`src/rtl/add64_seq.sv`:
```
// Multi-cycle W-bit adder that reuses one 16-bit CLA slice per cycle.
// Optional subtract mode (sub port) is enabled by defining ADD64_SEQ_SUB_EN.

module add16_cla (
    input  logic [15:0] a,
    input  logic [15:0] b,
    input  logic        ci,
    output logic [15:0] s,
    output logic        co
);
    logic [15:0] p, g, c;
    logic [3:0]  gp, gg;
    logic [4:0]  gc;

    always_comb begin
        p     = a ^ b;
        g     = a & b;
        gp    = '0;
        gg    = '0;
        gc    = '0;
        c     = '0;
        gc[0] = ci;
        // Group-level lookahead across four 4-bit groups, then in-group carries.
        for (int unsigned j = 0; j < 4; j++) begin
            gp[j]   = &p[4*j +: 4];
            gg[j]   = g[4*j+3]
                    | (p[4*j+3] & g[4*j+2])
                    | (p[4*j+3] & p[4*j+2] & g[4*j+1])
                    | (p[4*j+3] & p[4*j+2] & p[4*j+1] & g[4*j]);
            gc[j+1] = gg[j] | (gp[j] & gc[j]);
        end
        for (int unsigned j = 0; j < 4; j++) begin
            c[4*j] = gc[j];
            for (int unsigned k = 1; k < 4; k++) begin
                c[4*j+k] = g[4*j+k-1] | (p[4*j+k-1] & c[4*j+k-1]);
            end
        end
        s  = p ^ c;
        co = gc[4];
    end
endmodule

module add64_seq #(
    parameter int unsigned NSLICE = 4
) (
    input  logic                 clk,
    input  logic                 reset,
    input  logic                 start,
    input  logic [16*NSLICE-1:0] a64,
    input  logic [16*NSLICE-1:0] b64,
    input  logic                 cin,
`ifdef ADD64_SEQ_SUB_EN
    input  logic                 sub,
`endif
    output logic                 busy,
    output logic                 done,
    output logic [16*NSLICE-1:0] sum64,
    output logic                 cout
);
    localparam int unsigned W  = 16 * NSLICE;
    localparam int unsigned KW = (NSLICE > 1) ? $clog2(NSLICE) : 1;

    typedef enum logic [1:0] {IDLE, RUN, DONE} state_t;

    state_t          state_q, state_d;
    logic [KW-1:0]   k_q, k_d;
    logic [W-1:0]    a_q, a_d, b_q, b_d, acc_q, acc_d, sum_q, sum_d;
    logic            carry_q, carry_d, cout_q, cout_d, done_q, done_d;
    logic [15:0]     a_sl, b_sl, s_sl;
    logic            co_sl;
    logic [W-1:0]    b_cap;
    logic            c_cap;

    add16_cla u_cla (
        .a  (a_sl),
        .b  (b_sl),
        .ci (carry_q),
        .s  (s_sl),
        .co (co_sl)
    );

    always_comb begin
        a_sl = '0;
        b_sl = '0;
        for (int unsigned i = 0; i < NSLICE; i++) begin
            if (k_q == KW'(i)) begin
                a_sl = a_q[16*i +: 16];
                b_sl = b_q[16*i +: 16];
            end
        end
    end

`ifdef ADD64_SEQ_SUB_EN
    assign b_cap = sub ? ~b64 : b64;
    assign c_cap = sub ? 1'b1 : cin;
`else
    assign b_cap = b64;
    assign c_cap = cin;
`endif

    always_comb begin
        state_d = state_q;
        k_d     = k_q;
        a_d     = a_q;
        b_d     = b_q;
        acc_d   = acc_q;
        carry_d = carry_q;
        sum_d   = sum_q;
        cout_d  = cout_q;
        done_d  = 1'b0;
        unique case (state_q)
            IDLE: begin
                if (start) begin
                    a_d     = a64;
                    b_d     = b_cap;
                    carry_d = c_cap;
                    k_d     = '0;
                    state_d = RUN;
                end
            end
            RUN: begin
                for (int unsigned i = 0; i < NSLICE; i++) begin
                    if (k_q == KW'(i)) acc_d[16*i +: 16] = s_sl;
                end
                carry_d = co_sl;
                if (k_q == KW'(NSLICE - 1)) begin
                    k_d     = '0;
                    state_d = DONE;
                end else begin
                    k_d = k_q + KW'(1);
                end
            end
            DONE: begin
                // Result registers change only here, so partial sums never reach sum64.
                sum_d   = acc_q;
                cout_d  = carry_q;
                done_d  = 1'b1;
                state_d = IDLE;
            end
            default: state_d = IDLE;
        endcase
    end

    always_ff @(posedge clk) begin
        if (reset) begin
            state_q <= IDLE;
            k_q     <= '0;
            a_q     <= '0;
            b_q     <= '0;
            acc_q   <= '0;
            carry_q <= 1'b0;
            sum_q   <= '0;
            cout_q  <= 1'b0;
            done_q  <= 1'b0;
        end else begin
            state_q <= state_d;
            k_q     <= k_d;
            a_q     <= a_d;
            b_q     <= b_d;
            acc_q   <= acc_d;
            carry_q <= carry_d;
            sum_q   <= sum_d;
            cout_q  <= cout_d;
            done_q  <= done_d;
        end
    end

    assign busy  = (state_q != IDLE);
    assign done  = done_q;
    assign sum64 = sum_q;
    assign cout  = cout_q;
endmodule

```
`config.mk`:
```
export PLATFORM = asap7
export DESIGN_NAME = add64_seq
export DESIGN_NICKNAME = d
export VERILOG_FILES = /design/src/rtl/add64_seq.sv
export SDC_FILE = /design/constraint.sdc
export NUM_CORES = 1
export LEC_CHECK = 0
export BUFFER_PORTS_ARGS = -buffer_cell BUFx2_ASAP7_75t_R
export CAP_MARGIN = 25
export CORE_ASPECT_RATIO = 1.2
export CORE_MARGIN = 2.5
export CORE_UTILIZATION = 44
export CORNER = TC
export DETAILED_ROUTE_END_ITERATION = 10
export PLACE_DENSITY = 0.77
export SLEW_MARGIN = 0
export SYNTH_ARGS = -nofsm -noshare
export SYNTH_HDL_FRONTEND = slang
export SYNTH_SLANG_ARGS = --single-unit
```
`constraint.sdc`:
```
# times in ps, capacitances in fF
create_clock -name clk -period 590 [get_ports clk]
set_clock_uncertainty 5 [all_clocks]
set_input_delay 118 -clock clk [delete_from_list [all_inputs] [get_ports clk]]
set_output_delay 118 -clock clk [all_outputs]
set_load 3 [all_outputs]
```
`asap7_excerpts/config.mk`:
```
# Excerpt of asap7/config.mk
# The design's config.mk overrides what is set with ?=.
export DONT_USE_CELLS          = *x1p*_ASAP7* *xp*_ASAP7*
export DONT_USE_CELLS          += SDF* ICG*
export MIN_ROUTING_LAYER       ?= M2
export MIN_CLK_ROUTING_LAYER   ?= M4
export MAX_ROUTING_LAYER       ?= M7
```
`asap7_excerpts/tech.lef`:
```
# Excerpt of asap7/lef/asap7_tech_1x_201209.lef
LAYER M2
  TYPE ROUTING ;
  DIRECTION HORIZONTAL ;
  WIDTH 0.018 ;
  PITCH 0.045 0.036 ;
END M2
LAYER M3
  TYPE ROUTING ;
  DIRECTION VERTICAL ;
  PITCH 0.036 ;
  WIDTH 0.018 ;
END M3
LAYER M4
  TYPE ROUTING ;
  DIRECTION HORIZONTAL ;
  PITCH 0.048 ;
  WIDTH 0.024 ;
END M4
LAYER M5
  TYPE ROUTING ;
  DIRECTION VERTICAL ;
  PITCH 0.048 ;
  WIDTH 0.024 ;
END M5
LAYER M6
  TYPE ROUTING ;
  DIRECTION HORIZONTAL ;
  PITCH 0.064 ;
  WIDTH 0.032 ;
END M6
LAYER M7
  TYPE ROUTING ;
  DIRECTION VERTICAL ;
  PITCH 0.064 ;
  WIDTH 0.032 ;
  TYPE ROUTING ;
  DIRECTION VERTICAL ;
END M7
# Excerpt of asap7/lef/asap7sc7p5t_28_R_1x_220121a.lef
SITE asap7sc7p5t
  CLASS CORE ;
  SIZE 0.054 BY 0.270 ;
END asap7sc7p5t
```
`asap7_excerpts/setRC.tcl`:
```
# Excerpt of asap7/setRC.tcl
# kohm/um and fF/um, for estimates until the routed wires are extracted.
set_layer_rc -layer M2 -resistance 4.62311E-02 -capacitance 1.84542E-01
set_layer_rc -layer M3 -resistance 3.63251E-02 -capacitance 1.53955E-01
set_layer_rc -layer M4 -resistance 2.03083E-02 -capacitance 1.89434E-01
set_layer_rc -layer M5 -resistance 1.93005E-02 -capacitance 1.71593E-01
set_layer_rc -layer M6 -resistance 1.18619E-02 -capacitance 1.76146E-01
set_layer_rc -layer M7 -resistance 1.25311E-02 -capacitance 1.47030E-01
set_wire_rc -signal -resistance 3.23151E-02 -capacitance 1.73323E-01
set_wire_rc -clock -resistance 5.13971E-02 -capacitance 1.44549E-01
```
`asap7_excerpts/cells.lib`:
```
/* An excerpt, not the whole library; the values are those that the flow read. Cells: for some kinds
   of gate, the type with the most total area after synthesis (run 1). It also covers part of the
   worst setup path after layout (run 1). Some of that path's arcs have their delay table, with only
   the index points near the path's slews and loads. Where several tables fit an arc's edges, the
   slowest sets its delay; tables that set no delay on this path are left out. Further tables are
   examples, with their first few index points only. All files have the units and conditions of the
   first. Other cells, attributes and tables are omitted. */
/* asap7/lib/NLDM/asap7sc7p5t_AO_RVT_TT_nldm_211120.lib.gz */
library (asap7sc7p5t_AO_RVT_TT_nldm_211120) {
  delay_model : table_lookup;
  capacitive_load_unit (1,ff);
  leakage_power_unit : "1pW";
  time_unit : "1ps";
  voltage_unit : "1V";
  input_threshold_pct_fall : 50;
  input_threshold_pct_rise : 50;
  nom_temperature : 25;
  nom_voltage : 0.7;
  output_threshold_pct_fall : 50;
  output_threshold_pct_rise : 50;
  slew_lower_threshold_pct_fall : 10;
  slew_lower_threshold_pct_rise : 10;
  slew_upper_threshold_pct_fall : 90;
  slew_upper_threshold_pct_rise : 90;
  operating_conditions (PVT_0P7V_25C) {
    process : 1;
    temperature : 25;
    voltage : 0.7;
  }
  lu_table_template (delay_template_7x7_x1) {
    variable_1 : input_net_transition;
    variable_2 : total_output_net_capacitance;
  }
  cell (AO21x1_ASAP7_75t_R) {
    area : 0.08748;
    pin (Y) {
      direction : output;
      function : "(A1 * A2) + (B)";
      timing () {
        related_pin : "B";
        timing_sense : positive_unate;
        timing_type : combinational;
        when : "(!A1 * A2)";
        cell_fall (delay_template_7x7_x1) {
          index_1 ("10, 20");
          index_2 ("2.88, 5.76");
          values ( \
            "30.3734, 40.0511", \
            "32.9208, 42.6057" \
          );
        }
      }
    }
    pin (A1) {
      direction : input;
      capacitance : 0.556025;
    }
    pin (A2) {
      direction : input;
      capacitance : 0.57002;
    }
    pin (B) {
      direction : input;
      capacitance : 0.570737;
    }
  }
}
/* asap7/lib/NLDM/asap7sc7p5t_INVBUF_RVT_TT_nldm_220122.lib.gz */
library (asap7sc7p5t_INVBUF_RVT_TT_nldm_211120) {
  cell (BUFx2_ASAP7_75t_R) {
    area : 0.0729;
    leakage_power () {
      value : 136.426;
    }
    pin (Y) {
      direction : output;
      function : "A";
    }
    pin (A) {
      direction : input;
      capacitance : 0.534279;
    }
  }
}
/* asap7/lib/NLDM/asap7sc7p5t_OA_RVT_TT_nldm_211120.lib.gz */
library (asap7sc7p5t_OA_RVT_TT_nldm_211120) {
  lu_table_template (delay_template_7x7_x1) {
    variable_1 : input_net_transition;
    variable_2 : total_output_net_capacitance;
  }
  power_lut_template (power_template_7x7_x1) {
    variable_1 : input_transition_time;
    variable_2 : total_output_net_capacitance;
  }
  cell (OA211x2_ASAP7_75t_R) {
    area : 0.11664;
    leakage_power () {
      value : 158.446;
    }
    pin (Y) {
      direction : output;
      function : "(A1 * B * C) + (A2 * B * C)";
      timing () {
        related_pin : "A2";
        timing_sense : positive_unate;
        timing_type : combinational;
        cell_fall (delay_template_7x7_x1) {
          index_1 ("10, 20");
          index_2 ("1.44, 2.88");
          values ( \
            "32.887, 36.8456", \
            "35.7935, 39.7477" \
          );
        }
      }
      internal_power () {
        related_pin : "C";
        when : "(!A1 * A2 * B)";
        rise_power (power_template_7x7_x1) {
          index_1 ("5, 10, 20");
          index_2 ("1.44, 2.88, 5.76");
          values ( \
            "0.182451, 0.188444, 0.196101", \
            "0.18054, 0.186668, 0.194851", \
            "0.179179, 0.184837, 0.192528" \
          );
        }
      }
    }
    pin (A1) {
      direction : input;
      capacitance : 0.488092;
    }
    pin (A2) {
      direction : input;
      capacitance : 0.516908;
    }
    pin (B) {
      direction : input;
      capacitance : 0.393812;
    }
    pin (C) {
      direction : input;
      capacitance : 0.404454;
    }
  }
}
/* asap7/lib/NLDM/asap7sc7p5t_SEQ_RVT_TT_nldm_220123.lib */
library (asap7sc7p5t_SEQ_RVT_TT_nldm_220123) {
  lu_table_template (delay_template_7x7) {
    variable_1 : input_net_transition;
    variable_2 : total_output_net_capacitance;
  }
  power_lut_template (passive_power_template_7x1) {
    variable_1 : input_transition_time;
  }
  cell (DFFHQNx1_ASAP7_75t_R) {
    area : 0.2916;
    leakage_power () {
      value : 229.737;
    }
    pin (QN) {
      direction : output;
      function : "IQN";
    }
    pin (CLK) {
      direction : input;
      capacitance : 0.474736;
      internal_power () {
        when : "(!D * !QN)";
        fall_power (passive_power_template_7x1) {
          index_1 ("5, 10");
          values ( \
            "0.573837, 0.570405" \
          );
        }
      }
    }
    pin (D) {
      direction : input;
      capacitance : 0.558822;
    }
    ff (IQN,IQNN) {
      clocked_on : "CLK";
      next_state : "!D";
    }
  }
  cell (DFFHQNx3_ASAP7_75t_R) {
    area : 0.32076;
    pin (QN) {
      direction : output;
      function : "IQN";
      timing () {
        related_pin : "CLK";
        timing_sense : non_unate;
        timing_type : rising_edge;
        cell_fall (delay_template_7x7) {
          index_1 ("10, 20");
          index_2 ("2.88, 5.76");
          values ( \
            "72.3184, 80.1993", \
            "75.6469, 83.527" \
          );
        }
      }
    }
    pin (CLK) {
      direction : input;
      capacitance : 0.475262;
    }
    pin (D) {
      direction : input;
      capacitance : 0.55868;
    }
    ff (IQN,IQNN) {
      clocked_on : "CLK";
      next_state : "!D";
    }
  }
}
/* asap7/lib/NLDM/asap7sc7p5t_SIMPLE_RVT_TT_nldm_211120.lib.gz */
library (asap7sc7p5t_SIMPLE_RVT_TT_nldm_211120) {
  lu_table_template (delay_template_7x7_x1) {
    variable_1 : input_net_transition;
    variable_2 : total_output_net_capacitance;
  }
  cell (NAND2x1_ASAP7_75t_R) {
    area : 0.08748;
    leakage_power () {
      value : 91.2355;
    }
    pin (Y) {
      direction : output;
      function : "(!A) + (!B)";
      timing () {
        related_pin : "B";
        timing_sense : negative_unate;
        timing_type : combinational;
        cell_fall (delay_template_7x7_x1) {
          index_1 ("10, 20, 40, 80");
          index_2 ("0.72, 1.44");
          values ( \
            "8.14373, 10.2745", \
            "10.2158, 13.1088", \
            "12.9037, 16.8992", \
            "15.9811, 21.3879" \
          );
        }
      }
    }
    pin (A) {
      direction : input;
      capacitance : 0.990183;
    }
    pin (B) {
      direction : input;
      capacitance : 0.990331;
    }
  }
}
```
* Cells and area after synthesis (run 1), for the excerpt's cell types *
instances and area
  cell type         count  area of all instances (um^2)
  DFFHQNx1          263    76.691
  OA211x2           283    33.009
  NAND2x1           274    23.970
  BUFx2             102    7.436
  AO21x1            39     3.412
  other types (25)  308    26.842
  total             1269   171.359

* Slew, load and delay along the final worst setup path (run 1) *
Loads are pin plus wire capacitance. Wire resistance can move a delay away from a plain table lookup.

launch
  path kind = register to register
  clock arrival at the launching flip-flop = 88.2 ps

arc by arc
  cell type  arc        edges         wire delay to the input (ps)  input transition (ps)  fanout  load (fF)  arc delay (ps)
  DFFHQNx3   CLK -> QN  rise -> fall  0.0                           18.5                   4       3.88       77.8
  BUFx10     A -> Y     fall -> fall  0.4                           34.9                   41      35.22      37.3
  BUFx6f     A -> Y     fall -> fall  16.1                          61.4                   9       7.54       34.9
  OA211x2    A2 -> Y    fall -> fall  1.2                           16.4                   1       0.98       33.5
  AO21x1     B -> Y     fall -> fall  0.1                           14.5                   3       4.29       35.9
  AND2x2     A -> Y     fall -> fall  0.6                           35.7                   1       0.55       28.6
  AO32x1     A3 -> Y    fall -> fall  0.0                           7.8                    2       1.39       33.8
  AO221x1    C -> Y     fall -> fall  0.1                           16.3                   1       0.70       32.0
  OA22x2     B1 -> Y    fall -> fall  0.1                           11.8                   1       2.11       29.5
  FAx1       A -> CON   fall -> rise  0.2                           14.5                   1       0.70       22.2
  INVx1      A -> Y     rise -> fall  0.0                           34.8                   1       1.84       18.4
  FAx1       A -> CON   fall -> rise  0.0                           21.0                   2       2.60       39.1
  FAx1       A -> CON   rise -> fall  0.1                           64.0                   1       0.97       28.2
  XOR2x2     A -> Y     fall -> rise  0.1                           32.9                   4       4.23       47.1
  NAND2x1    B -> Y     rise -> fall  0.3                           25.4                   1       0.57       10.3
  OA211x2    B -> Y     fall -> fall  0.1                           14.2                   1       0.72       36.2

end of the path
  data arrival time = 652.4 ps
  required time = 665.3 ps
  path slack = 13.0 ps

==> results of run 1 <==
## metrics by stage
stage / util (%) / setup slack, ps
after CTS: 50.1 / 20.7
after global placement: 48.1 / 26.7
after detailed placement: 48.1 / 23.8
after global routing: 50.1 / 4.94
final: 50.1 / 13.0
after floorplan: - / 1.37
## synthesized netlist by cell type, drive strengths merged (2+ instances only)
| cell type | n | area share (%) |
|---|---|---|
| DFFHQN | 263 | 45 |
| OR4 | 3 | 0.18 |
| MAJ | 6 | 0.46 |
| INV | 140 | 3.6 |
| XNOR2 | 5 | 0.47 |
| AO221 | 3 | 0.26 |
| AO22 | 3 | 0.23 |
| OA211 | 283 | 19 |
| OR2 | 26 | 1.3 |
| NAND2 | 274 | 14 |
| AND3 | 9 | 0.46 |
| AND2 | 10 | 0.51 |
| OAI21 | 21 | 1.4 |
| NOR2 | 12 | 0.61 |
| BUF | 116 | 5.4 |
| AO211 | 4 | 0.54 |
| OA22 | 4 | 0.34 |
| FA | 12 | 1.4 |
| AOI211 | 4 | 0.41 |
| OAI22 | 12 | 1.0 |
| XOR2 | 7 | 0.66 |
| AO21 | 39 | 2.0 |
| OR3 | 9 | 0.46 |
| OA21 | 2 | 0.12 |
## worst register-to-register path, stage delays in order (launching register included)
cell	delay [ps]
DFFHQNx3	78
BUFx10	38
BUFx6f	51
OA211x2	35
AO21x1	36
AND2x2	29
AO32x1	34
AO221x1	32
OA22x2	30
FAx1	22
INVx1	18
FAx1	39
FAx1	28
XOR2x2	47
NAND2x1	11
OA211x2	36
## registers in the layout, summed over array words and instances, names as in the netlist
name     cells
a_q         64
acc_q       64
b_q         64
sum64       64
k_q          2
state_q      2
carry_q      1
cout         1
done         1
## worst paths after layout
path                     startpoint                endpoint
max             k_q[0]$_SDFFE_PP0P_  acc_q[31]$_SDFFE_PP0P_
min          acc_q[53]$_SDFFE_PP0P_  acc_q[53]$_SDFFE_PP0P_
max reg2reg     k_q[0]$_SDFFE_PP0P_  acc_q[31]$_SDFFE_PP0P_
min reg2reg  acc_q[53]$_SDFFE_PP0P_  acc_q[53]$_SDFFE_PP0P_
## metal layers
metal / track usage [%] / vias up / share of wire [%]
M7: 0 / - / 0
M6: 0 / 0 / 0
M5: 2.81 / 6 / 5.9
M4: 3.56 / 149 / 12
M3: 14.7 / 663 / 47
M2: 15.9 / 6181 / 36
M1: - / 4511 / -
## cell families (layout without fill, tap and decap cells)
kind of cell    Yosys count  in the layout  share of synthesized area [%]
fa+ha+maj                18             18                           1.89
flops                   263            263                           44.8
xor+xnor                 12             12                           1.12
simple gates            344            344                           17.6
compound gates          376            376                           25.7
buf+inv                 256            391                           8.97
## layout make-up
class | instances | area [um2]
fillers | 1810 | 191
clock buffers | 21 | 5.82
well taps | 158 | 4.61
clock inverters | 7 | 1.71
multi-input cells | 750 | 79.3
repair buffers | 223 | 17.2
flip-flops and latches | 263 | 76.7
inverters | 140 | 6.23
## power by group
group          switching, uW  internal [uW]  total, uW  leakage, uW
sequential              23.2            563        586       0.0588
combinational            105           97.2        202        0.105
clock                    204            220        424       0.0104
## cells in the final DEF, fill, tap and decap left out, drive strengths merged
cell type  count
OA211        283
NAND2        274
DFFHQN       263
BUF          244
INV          143
AO21          39
OR2           26
OAI21         21
NOR2          12
OAI22         12
FA            12
AND2          10
AND3           9
OR3            9
XOR2           7
MAJ            6
XNOR2          5
OA22           4
AO211          4
AOI211         4
CKINVDC        4
OR4            3
AO22           3
AO221          3
OA21           2
AND4           1
AO32           1
==> metrics.yaml, run 1 <==
path_common_cell: "FAx1"
clock_latency_ps: 90
hold_viol_final: 0
worstPathArrival_ps: 652
route.m4.wl_um: 463
clk_path_buf_depth: 3
gp_congestion: 0.563
critPathTopFamily: "compound AO/OA/AOI/OAI gates"
grt_max_degree: 148
route.m3.wl_um: 1880
fin_area_um2: 192
synth_area_um2: 171
htree_levels: 1
ff2ff_path_depth: 15
overflow: 0
cts.clk_slew.worst_paths_ps: 19
rrSetupSlack_ps: 13
p_per_area_nw_per_um2: 6320
crit_buf_inv: 3
tns_ps: 0
grt_pass1_vias: 10154
dp.cells: 1532
hp-class: "flop to flop"
cts_tree: "done"
period_share_pct: 97.8
dpl-instance-area_um2: 184
power_leakage_uw: 0.174
die_h_um: 26.6
finalWirelength_um: 4010
cts.sinks: 263
synthCells: 1269
clockRootBuffer: "BUFx8"
synthToLayoutAreaGrowth_pct: 11.8
worstMarginPinSlew_ps: 313
period_minus_slack_ps: 577
antennaDiodeCount: 0
cp-start-kind: "flop"
end_kind: "flop"
initial_core_util_pct: 44.8
drc: 0
design.die.area_um2: 613
nNetsFinal: 1538
crit_fanout: 41
cts_hold_buf: 0
layout-drive-gt1-share_pct: 42.9
ys_ff_latch: 263
ys_warn_count: 1
vias: 11510
firstDrtPassIters: 4
stdcell_count: 1562
ys.flop_type: "DFFHQNx1"
max_freq_mhz: 1730
rows: 79
dpl.hpwl_um: 3040
grt_usage_pct: 7.53
cts_resized: 0
grt_pass1_wl_um: 5890
rsz0062_at_grt: "false"
postCtsSetupRepairBufs: 0
setup_violations: 0
status: "finished clean"
io_pins: 199
path_cells: "BUFx10 > BUFx6f > OA211x2 > AO21x1 > AND2x2 > AO32x1 > AO221x1 > OA22x2 > FAx1 > INVx1 > FAx1 > FAx1 > XOR2x2 > NAND2x1 > OA211x2"
seq_area_frac_synth_pct: 44.8
critPathKind: "flop to flop"
hold_path_depth: 1
ir_drop_uv: 2710
maxSlewViolCount: 0
wl_m2_um: 1430
design.core.area_um2: 382
maxCapViolCount: 0
async_flop_share_pct: 0
required_ps: 665
via_per_inst: 7.37
syn_area_per_cell_um2: 0.135
slew_headroom_pct: 2.06
syn-num-nets: 1413
whs_ps: 49.8
cpPeakStageDelay_ps: 78
initialDrtViolationCount: 371
wl_per_cell_um: 2.57
power_uw: 1210
slowest_stage: "DFFHQNx3"
die_x_um: 23.0
ant_nets: 0
yosysUniqueCellTypes: 30
cts_made_buffers: 16
cp_num_cells: 15
io_buffer_count: 198
Power figures use the tool's default switching activity.
==> inputs of run 2 (changes only) <==
--- a/config.mk
+++ b/config.mk
@@ -9,11 +9,11 @@
 export CAP_MARGIN = 25
 export CORE_ASPECT_RATIO = 1.2
 export CORE_MARGIN = 2.5
-export CORE_UTILIZATION = 44
+export CORE_UTILIZATION = 30
 export CORNER = TC
 export DETAILED_ROUTE_END_ITERATION = 10
-export PLACE_DENSITY = 0.77
-export SLEW_MARGIN = 0
+export PLACE_DENSITY = 0.6
+export SLEW_MARGIN = 15
 export SYNTH_ARGS = -nofsm -noshare
 export SYNTH_HDL_FRONTEND = slang
 export SYNTH_SLANG_ARGS = --single-unit
==> run 2 against run 1 <==
Cell area increased by 1.1%; register-to-register slack gained 8 ps; total power up 0.15%; critical endpoint is now acc_q[15]$_SDFFE_PP0P_.
==> metrics.yaml, run 2 (synthesis results as in run 1) <==
ir_drop_uv: 3990  # +47%
grt_max_degree: 141  # -4.7%
critPathKind: "flop to flop"
grt_pass1_vias: 10453  # +2.9%
hold_path_depth: 1  # unchanged
initialDrtViolationCount: 338  # -8.9%
required_ps: 661  # -5 ps
firstDrtPassIters: 4  # unchanged
crit_path_start: "k_q[0]$_SDFFE_PP0P_"
final_cell_mix: "OA211x2 (283), NAND2x1 (274), DFFHQNx1 (262)"
overflow: 0  # unchanged
slew_headroom_pct: 31.3  # +29 points
clock_power_share_pct: 34.8  # -0.2 points
vias: 11508  # -0.017%
cts.clk_slew.worst_paths_ps: 17  # about the same
clock_latency_ps: 88  # -2 ps
rows: 96  # +22%
cellInternalPower_uw: 897  # +2.0%
period_share_pct: 96.5  # -1.3 points
design.core.area_um2: 564  # +48%
status: "finished clean"
sequentialPowerShare_pct: 48.4  # about the same
comb_power_share_pct: 16.8  # about the same
io_buffer_count: 198  # unchanged
grt_usage_pct: 6.05  # -1.5 points
dpl.hpwl_um: 3400  # +12%
layout-drive-gt1-share_pct: 43.2  # +0.32 points
final_core_util_pct: 34.3  # -16 points
htree_levels: 1  # unchanged
p_per_area_nw_per_um2: 6270  # -0.89%
ff2ff_path_depth: 15  # unchanged
tns_ps: 0  # unchanged
design.die.area_um2: 836  # +36%
holdCritStartpoint: "acc_q[51]$_SDFFE_PP0P_"
hp-class: "flop to flop"
mostFrequentLayoutCell: "OA211x2"
initial_core_util_pct: 30.4  # -14 points
rsz0062_at_grt: "false"
io_pins: 199  # unchanged
die_h_um: 31.2  # +17%
power_leakage_uw: 0.177  # +1.4%
worstMarginPinSlew_ps: 220  # -93.7 ps
maxSlewViolCount: 0  # unchanged
nNetsFinal: 1546  # +0.52%
gp_congestion: 0.534  # -5.2%
cts_tree: "done"
rrSetupSlack_ps: 21  # +8 ps
finalWirelength_um: 4400  # +9.7%
min_to: "acc_q[51]$_SDFFE_PP0P_"
r2r-end: "acc_q[15]$_SDFFE_PP0P_"
power.switching_uw: 316  # -4.7%
cts_made_buffers: 16  # unchanged
setup_violations: 0  # unchanged
wl_per_cell_um: 2.74  # +6.8%
worstPathArrival_ps: 640  # -12 ps
via_per_inst: 7.17  # -2.6%
grt_pass1_wl_um: 6360  # +8.0%
max_freq_mhz: 1760  # +1.3%
die_x_um: 26.8  # +17%
synthToLayoutAreaGrowth_pct: 13.0
end_kind: "flop"
drc: 0  # unchanged
hold_viol_final: 0  # unchanged
cp-start-kind: "flop"
ant_nets: 0  # unchanged
cts.sinks: 263  # unchanged
switching_share_pct: 26.1  # -1.3 points
r2r_start: "k_q[0]$_SDFFE_PP0P_"
maxCapViolCount: 0  # unchanged
antennaDiodeCount: 0  # unchanged
clockRootBuffer: "BUFx8"
crit_fanout: 33  # -20%
clk_path_buf_depth: 3  # unchanged
period_minus_slack_ps: 569  # -7.56 ps
run 2: changes by cell type in the layout (fill, tap and decap cells not counted):
cell,before,now
CKINVDCx11,1,0
CKINVDCx14,1,0
BUFx24,1,3
CKINVDCx8,1,0
BUFx4f,0,1
BUFx10,5,7
INVx5,1,0
BUFx16f,13,14
BUFx3,17,22
BUFx2,199,201
INVx3,4,3
run 2: final cells by class:
cell class                 instances  area, um2
clock buffer                      26       6.60
clock inverter                     2      0.423
fill                            2611        370
inverter                         140       6.23
multi-input combinational        750       79.3
sequential                       263       76.7
tap                              192       5.60
timing repair buffer             231       18.7
run 2: layer usage:
layer	track usage [%]	vias to the layer above	wire length (um)
M6	0	0	0
M7	0	-	0
M3	11.5	555	1980
M2	12.9	6271	1680
M5	2.59	4	300
M4	2.73	150	434
M1	-	4528	-
run 2: worst max path at each step:
stage / to / slack, ps / cells past startpoint
2_1_floorplan: acc_q[14]$_SDFFE_PP0P_ / 1 / 18
3_3_place_gp: acc_q[27]$_SDFFE_PP0P_ / 28 / 17
3_5_place_dp: acc_q[15]$_SDFFE_PP0P_ / 25 / 14
4_1_cts: acc_q[15]$_SDFFE_PP0P_ / 16 / 14
5_1_grt: acc_q[15]$_SDFFE_PP0P_ / 3 / 15
6_report: acc_q[15]$_SDFFE_PP0P_ / 21 / 15
run 2: stage by stage:
stage / setup slack, ps / hold slack, ps / std cells / total power (uW) / cell area, um2
CTS: 16.4 / 50.2 / 1600 / 1220 / 193
finish: 20.5 / 50.1 / 1604 / 1210 / 194
detailed placement: 24.6 / 49.7 / 1572 / 807 / 186
global route: 3.43 / 51.3 / 1604 / 1240 / 194
global placement: 27.6 / 49.9 / 1572 / 806 / 186
floorplan: 1.37 / 47.9 / 1269 / 766 / 171
run 2: timing repair:
item,CTS,global route
gates resized for setup,0,0
hold buffers,0,0
endpoints found under the hold margin,0,0
setup buffers,0,2
endpoints found under the setup margin,0,6
run 2: worst max-delay path: stages (launching register included):
cell	delay (ps)
DFFHQNx3	86
BUFx10	41
AND2x2	30
AO211x2	27
OA211x2	40
OA22x2	27
AO32x1	32
AO221x1	31
OA22x2	29
FAx1	22
INVx1	17
FAx1	37
FAx1	29
XOR2x2	48
NAND2x1	10
OA211x2	36
run 2: power groups by stage:
stage | sequential [uW] | clock, uW | combinational, uW
after CTS | 589 | 426 | 203
after floorplan | 599 | 0 | 167
after detailed placement | 605 | 0 | 202
after global placement | 605 | 0 | 201
final | 587 | 422 | 204
after global routing | 588 | 441 | 215
==> inputs of run 3 (changes only) <==
--- a/config.mk
+++ b/config.mk
@@ -13,7 +13,9 @@
 export CORNER = TC
 export DETAILED_ROUTE_END_ITERATION = 10
 export PLACE_DENSITY = 0.6
-export SLEW_MARGIN = 15
+export SLEW_MARGIN = 40
 export SYNTH_ARGS = -nofsm -noshare
 export SYNTH_HDL_FRONTEND = slang
+export SYNTH_HIERARCHICAL = 1
+export SYNTH_MINIMUM_KEEP_SIZE = 0
 export SYNTH_SLANG_ARGS = --single-unit
==> run 3 against run 2 <==
Hold slack improved by 1.6 ps; global-route usage about the same; die area down 0.30%; sequential cell count is the same; sequential power hardly changed; clock power decreased by 2%; combinational power decreased by 11%; critical path depth grew 3; via count shrank 1.9%; non-clock buffer count rose by 6; synthesized area is 0.37% lower; critical path type unchanged; critical endpoint is now carry_q$_SDFFE_PP0P_.
==> metrics.yaml, run 3 <==
status: "finished clean"
dpl.hpwl_um: 3260  # -4.2%
ys.flop_type: "DFFHQNx1"
seq_area_frac_synth_pct: 44.9  # +0.16 points
design.core.area_um2: 563  # -0.25%
grt_pass1_vias: 10158  # -2.8%
yosys-top-cells-area: "DFFHQNx1 (45%), OA211x2 (20%), NAND2x1 (15%), INVx1 (3.1%), BUFx2 (2.5%)"
finalWirelength_um: 4340  # -1.3%
wl_per_cell_um: 2.73  # -0.41%
initial_core_util_pct: 30.3  # -0.036 points
crit_path_start: "k_q[0]$_SDFFE_PP0P_"
cts.sinks: 263  # unchanged
grt_max_degree: 115  # -18%
yosys.area.top_type: "DFFHQNx1"
die_h_um: 31.1  # -0.15%
gp_congestion: 0.567  # +6.1%
final_cell_mix: "OA211x2 (293), NAND2x1 (291), DFFHQNx1 (262)"
setup_violations: 0  # unchanged
io_buffer_count: 198  # unchanged
clock_latency_ps: 87  # about the same
drc: 0  # unchanged
ys_warn_count: 33  # +32
cts_tree: "done"
holdCritStartpoint: "reset"
cp-start-kind: "flop"
max_freq_mhz: 1750  # -0.57%
synth_common_cells: "OA211x2 (293), NAND2x1 (291), DFFHQNx1 (263), INVx1 (122), BUFx2 (58)"
cts.clk_slew.worst_paths_ps: 17  # about the same
antennaDiodeCount: 0  # unchanged
mostFrequentLayoutCell: "OA211x2"
r2r_start: "k_q[0]$_SDFFE_PP0P_"
power_uw: 1180  # -2.7%
via_per_inst: 7.11  # -0.95%
die_x_um: 26.8  # -0.15%
yosysUniqueCellTypes: 29  # -3.3%
clk_path_buf_depth: 3  # unchanged
required_ps: 662  # about the same
end_kind: "flop"
htree_levels: 1  # unchanged
worstPathArrival_ps: 645  # +5 ps
grt_pass1_wl_um: 6280  # -1.3%
cts_hold_buf: 0  # unchanged
rsz0062_at_grt: "false"
ys_ff_latch: 263  # unchanged
grt_usage_pct: 6.03  # -0.026 points
vias: 11292  # -1.9%
slew_headroom_pct: 49.3  # +18 points
period_minus_slack_ps: 573  # +3.25 ps
syn-num-nets: 1382  # -2.2%
worstMarginPinSlew_ps: 162  # -57.5 ps
tns_ps: 0  # unchanged
firstDrtPassIters: 4  # unchanged
ant_nets: 0  # unchanged
ir_drop_uv: 4270  # +7.1%
hold_viol_final: 0  # unchanged
synth_area_um2: 171  # -0.37%
maxCapViolCount: 0  # unchanged
hp-class: "primary input to flop"
power_leakage_uw: 0.182  # +3.0%
synthCells: 1238  # -2.4%
maxSlewViolCount: 0  # unchanged
synth.top_cell.area_share_pct: 44.9  # +0.16 points
crit_fanout: 16  # -52%
overflow: 0  # unchanged
cts_made_buffers: 16  # unchanged
syn_area_per_cell_um2: 0.138  # +2.1%
synth.most_common_cell: "OA211x2"
p_per_area_nw_per_um2: 6110  # -2.5%
io_pins: 199  # unchanged
period_share_pct: 97.1  # +0.55 points
nNetsFinal: 1532  # -0.91%
layout-drive-gt1-share_pct: 44.7  # +1.5 points
rrSetupSlack_ps: 17  # -3 ps
design.die.area_um2: 834  # -0.30%
synthToLayoutAreaGrowth_pct: 13.1
critPathKind: "flop to flop"
rows: 96  # unchanged
clockRootBuffer: "BUFx8"
async_flop_share_pct: 0  # unchanged
initialDrtViolationCount: 410  # +21%
run 3: cell types whose count changed after synthesis, moves of 10 or more:
cell     previous run  this run
BUFx3               9        27
NAND2x1           274       291
OA211x2           283       293
INVx1             138       122
OAI22x1            12         0
BUFx2             102        58
OAI21x1            21        32
run 3: metal layers:
| metal | global-route usage (%) | wire length [um] | vias up | share of wire [%] |
|---|---|---|---|---|
| M1 | - | - | 4456 | - |
| M2 | 13.2 | 1700 | 6247 | 39 |
| M3 | 11.3 | 1940 | 478 | 45 |
| M4 | 3.22 | 499 | 111 | 12 |
| M5 | 1.92 | 199 | 0 | 4.6 |
| M6 | 0 | 0 | 0 | 0 |
| M7 | 0 | 0 | - | 0 |
run 3: what timing repair did:
| action | CTS | global route |
|---|---|---|
| endpoints found under the setup margin | 0 | 4 |
| resized for setup | 0 | 0 |
| setup buffers | 0 | 1 |
run 3: cell families (layout without fill, tap and decap cells):
group	after synthesis	count (layout)	synth area share, %
simple gates	345	345	17.7
flops	263	263	44.9
fa+ha+maj	20	20	2.05
buf+inv	230	389	9.55
xor+xnor	14	14	1.32
compound gates	366	366	24.5
run 3: critical path, stage by stage (launching register included):
cell      delay, ps
DFFHQNx3         71
BUFx6f           29
BUFx6f           27
NAND2x1          10
OA211x2          35
AO21x1           32
OA211x2          35
AO221x1          30
AO32x1           34
AND2x2           23
AO211x2          25
FAx1             21
INVx1            20
MAJx2            31
MAJx2            28
MAJx2            27
OR2x2            22
AO21x1           20
OA211x2          34
run 3: path summary, 6_finish.rpt:
kind | to | depth (start not counted)
worst max-delay path | carry_q$_SDFFE_PP0P_ | 18
worst min-delay path | state_q[1]$_SDFFE_PP0P_ | 2
worst max register to register | carry_q$_SDFFE_PP0P_ | 18
worst min register to register | sum64[42]$_SDFFE_PP0P_ | 2
run 3: report_power, final:
part / internal [uW] / switching (uW)
combinational: 88.9 / 93.1
clock: 215 / 198
sequential: 562 / 23.2
run 3: final cells by class:
| type | count | area, um2 |
|---|---|---|
| Clock buffer | 20 | 5.77 |
| Clock inverter | 7 | 1.15 |
| Fill cell | 2591 | 370 |
| Inverter | 125 | 5.58 |
| Multi-Input combinational cell | 745 | 77.7 |
| Sequential cell | 263 | 76.7 |
| Tap cell | 192 | 5.60 |
| Timing Repair Buffer | 237 | 20.6 |
run 3: through the flow:
stage | area [um2] | cells | hold slack (ps) | utilization [%] | setup slack [ps]
2_1_floorplan | 171 | 1238 | 74.4 | - | 15.1
3_3_place_gp | 183 | 1553 | 70.6 | 32.6 | 28.6
3_5_place_dp | 185 | 1557 | 70.5 | 32.9 | 17.7
4_1_cts | 192 | 1584 | 48.3 | 34.1 | 13.5
5_1_grt | 193 | 1589 | 48.7 | 34.3 | 6.51
6_report | 193 | 1589 | 51.6 | 34.3 | 17.3
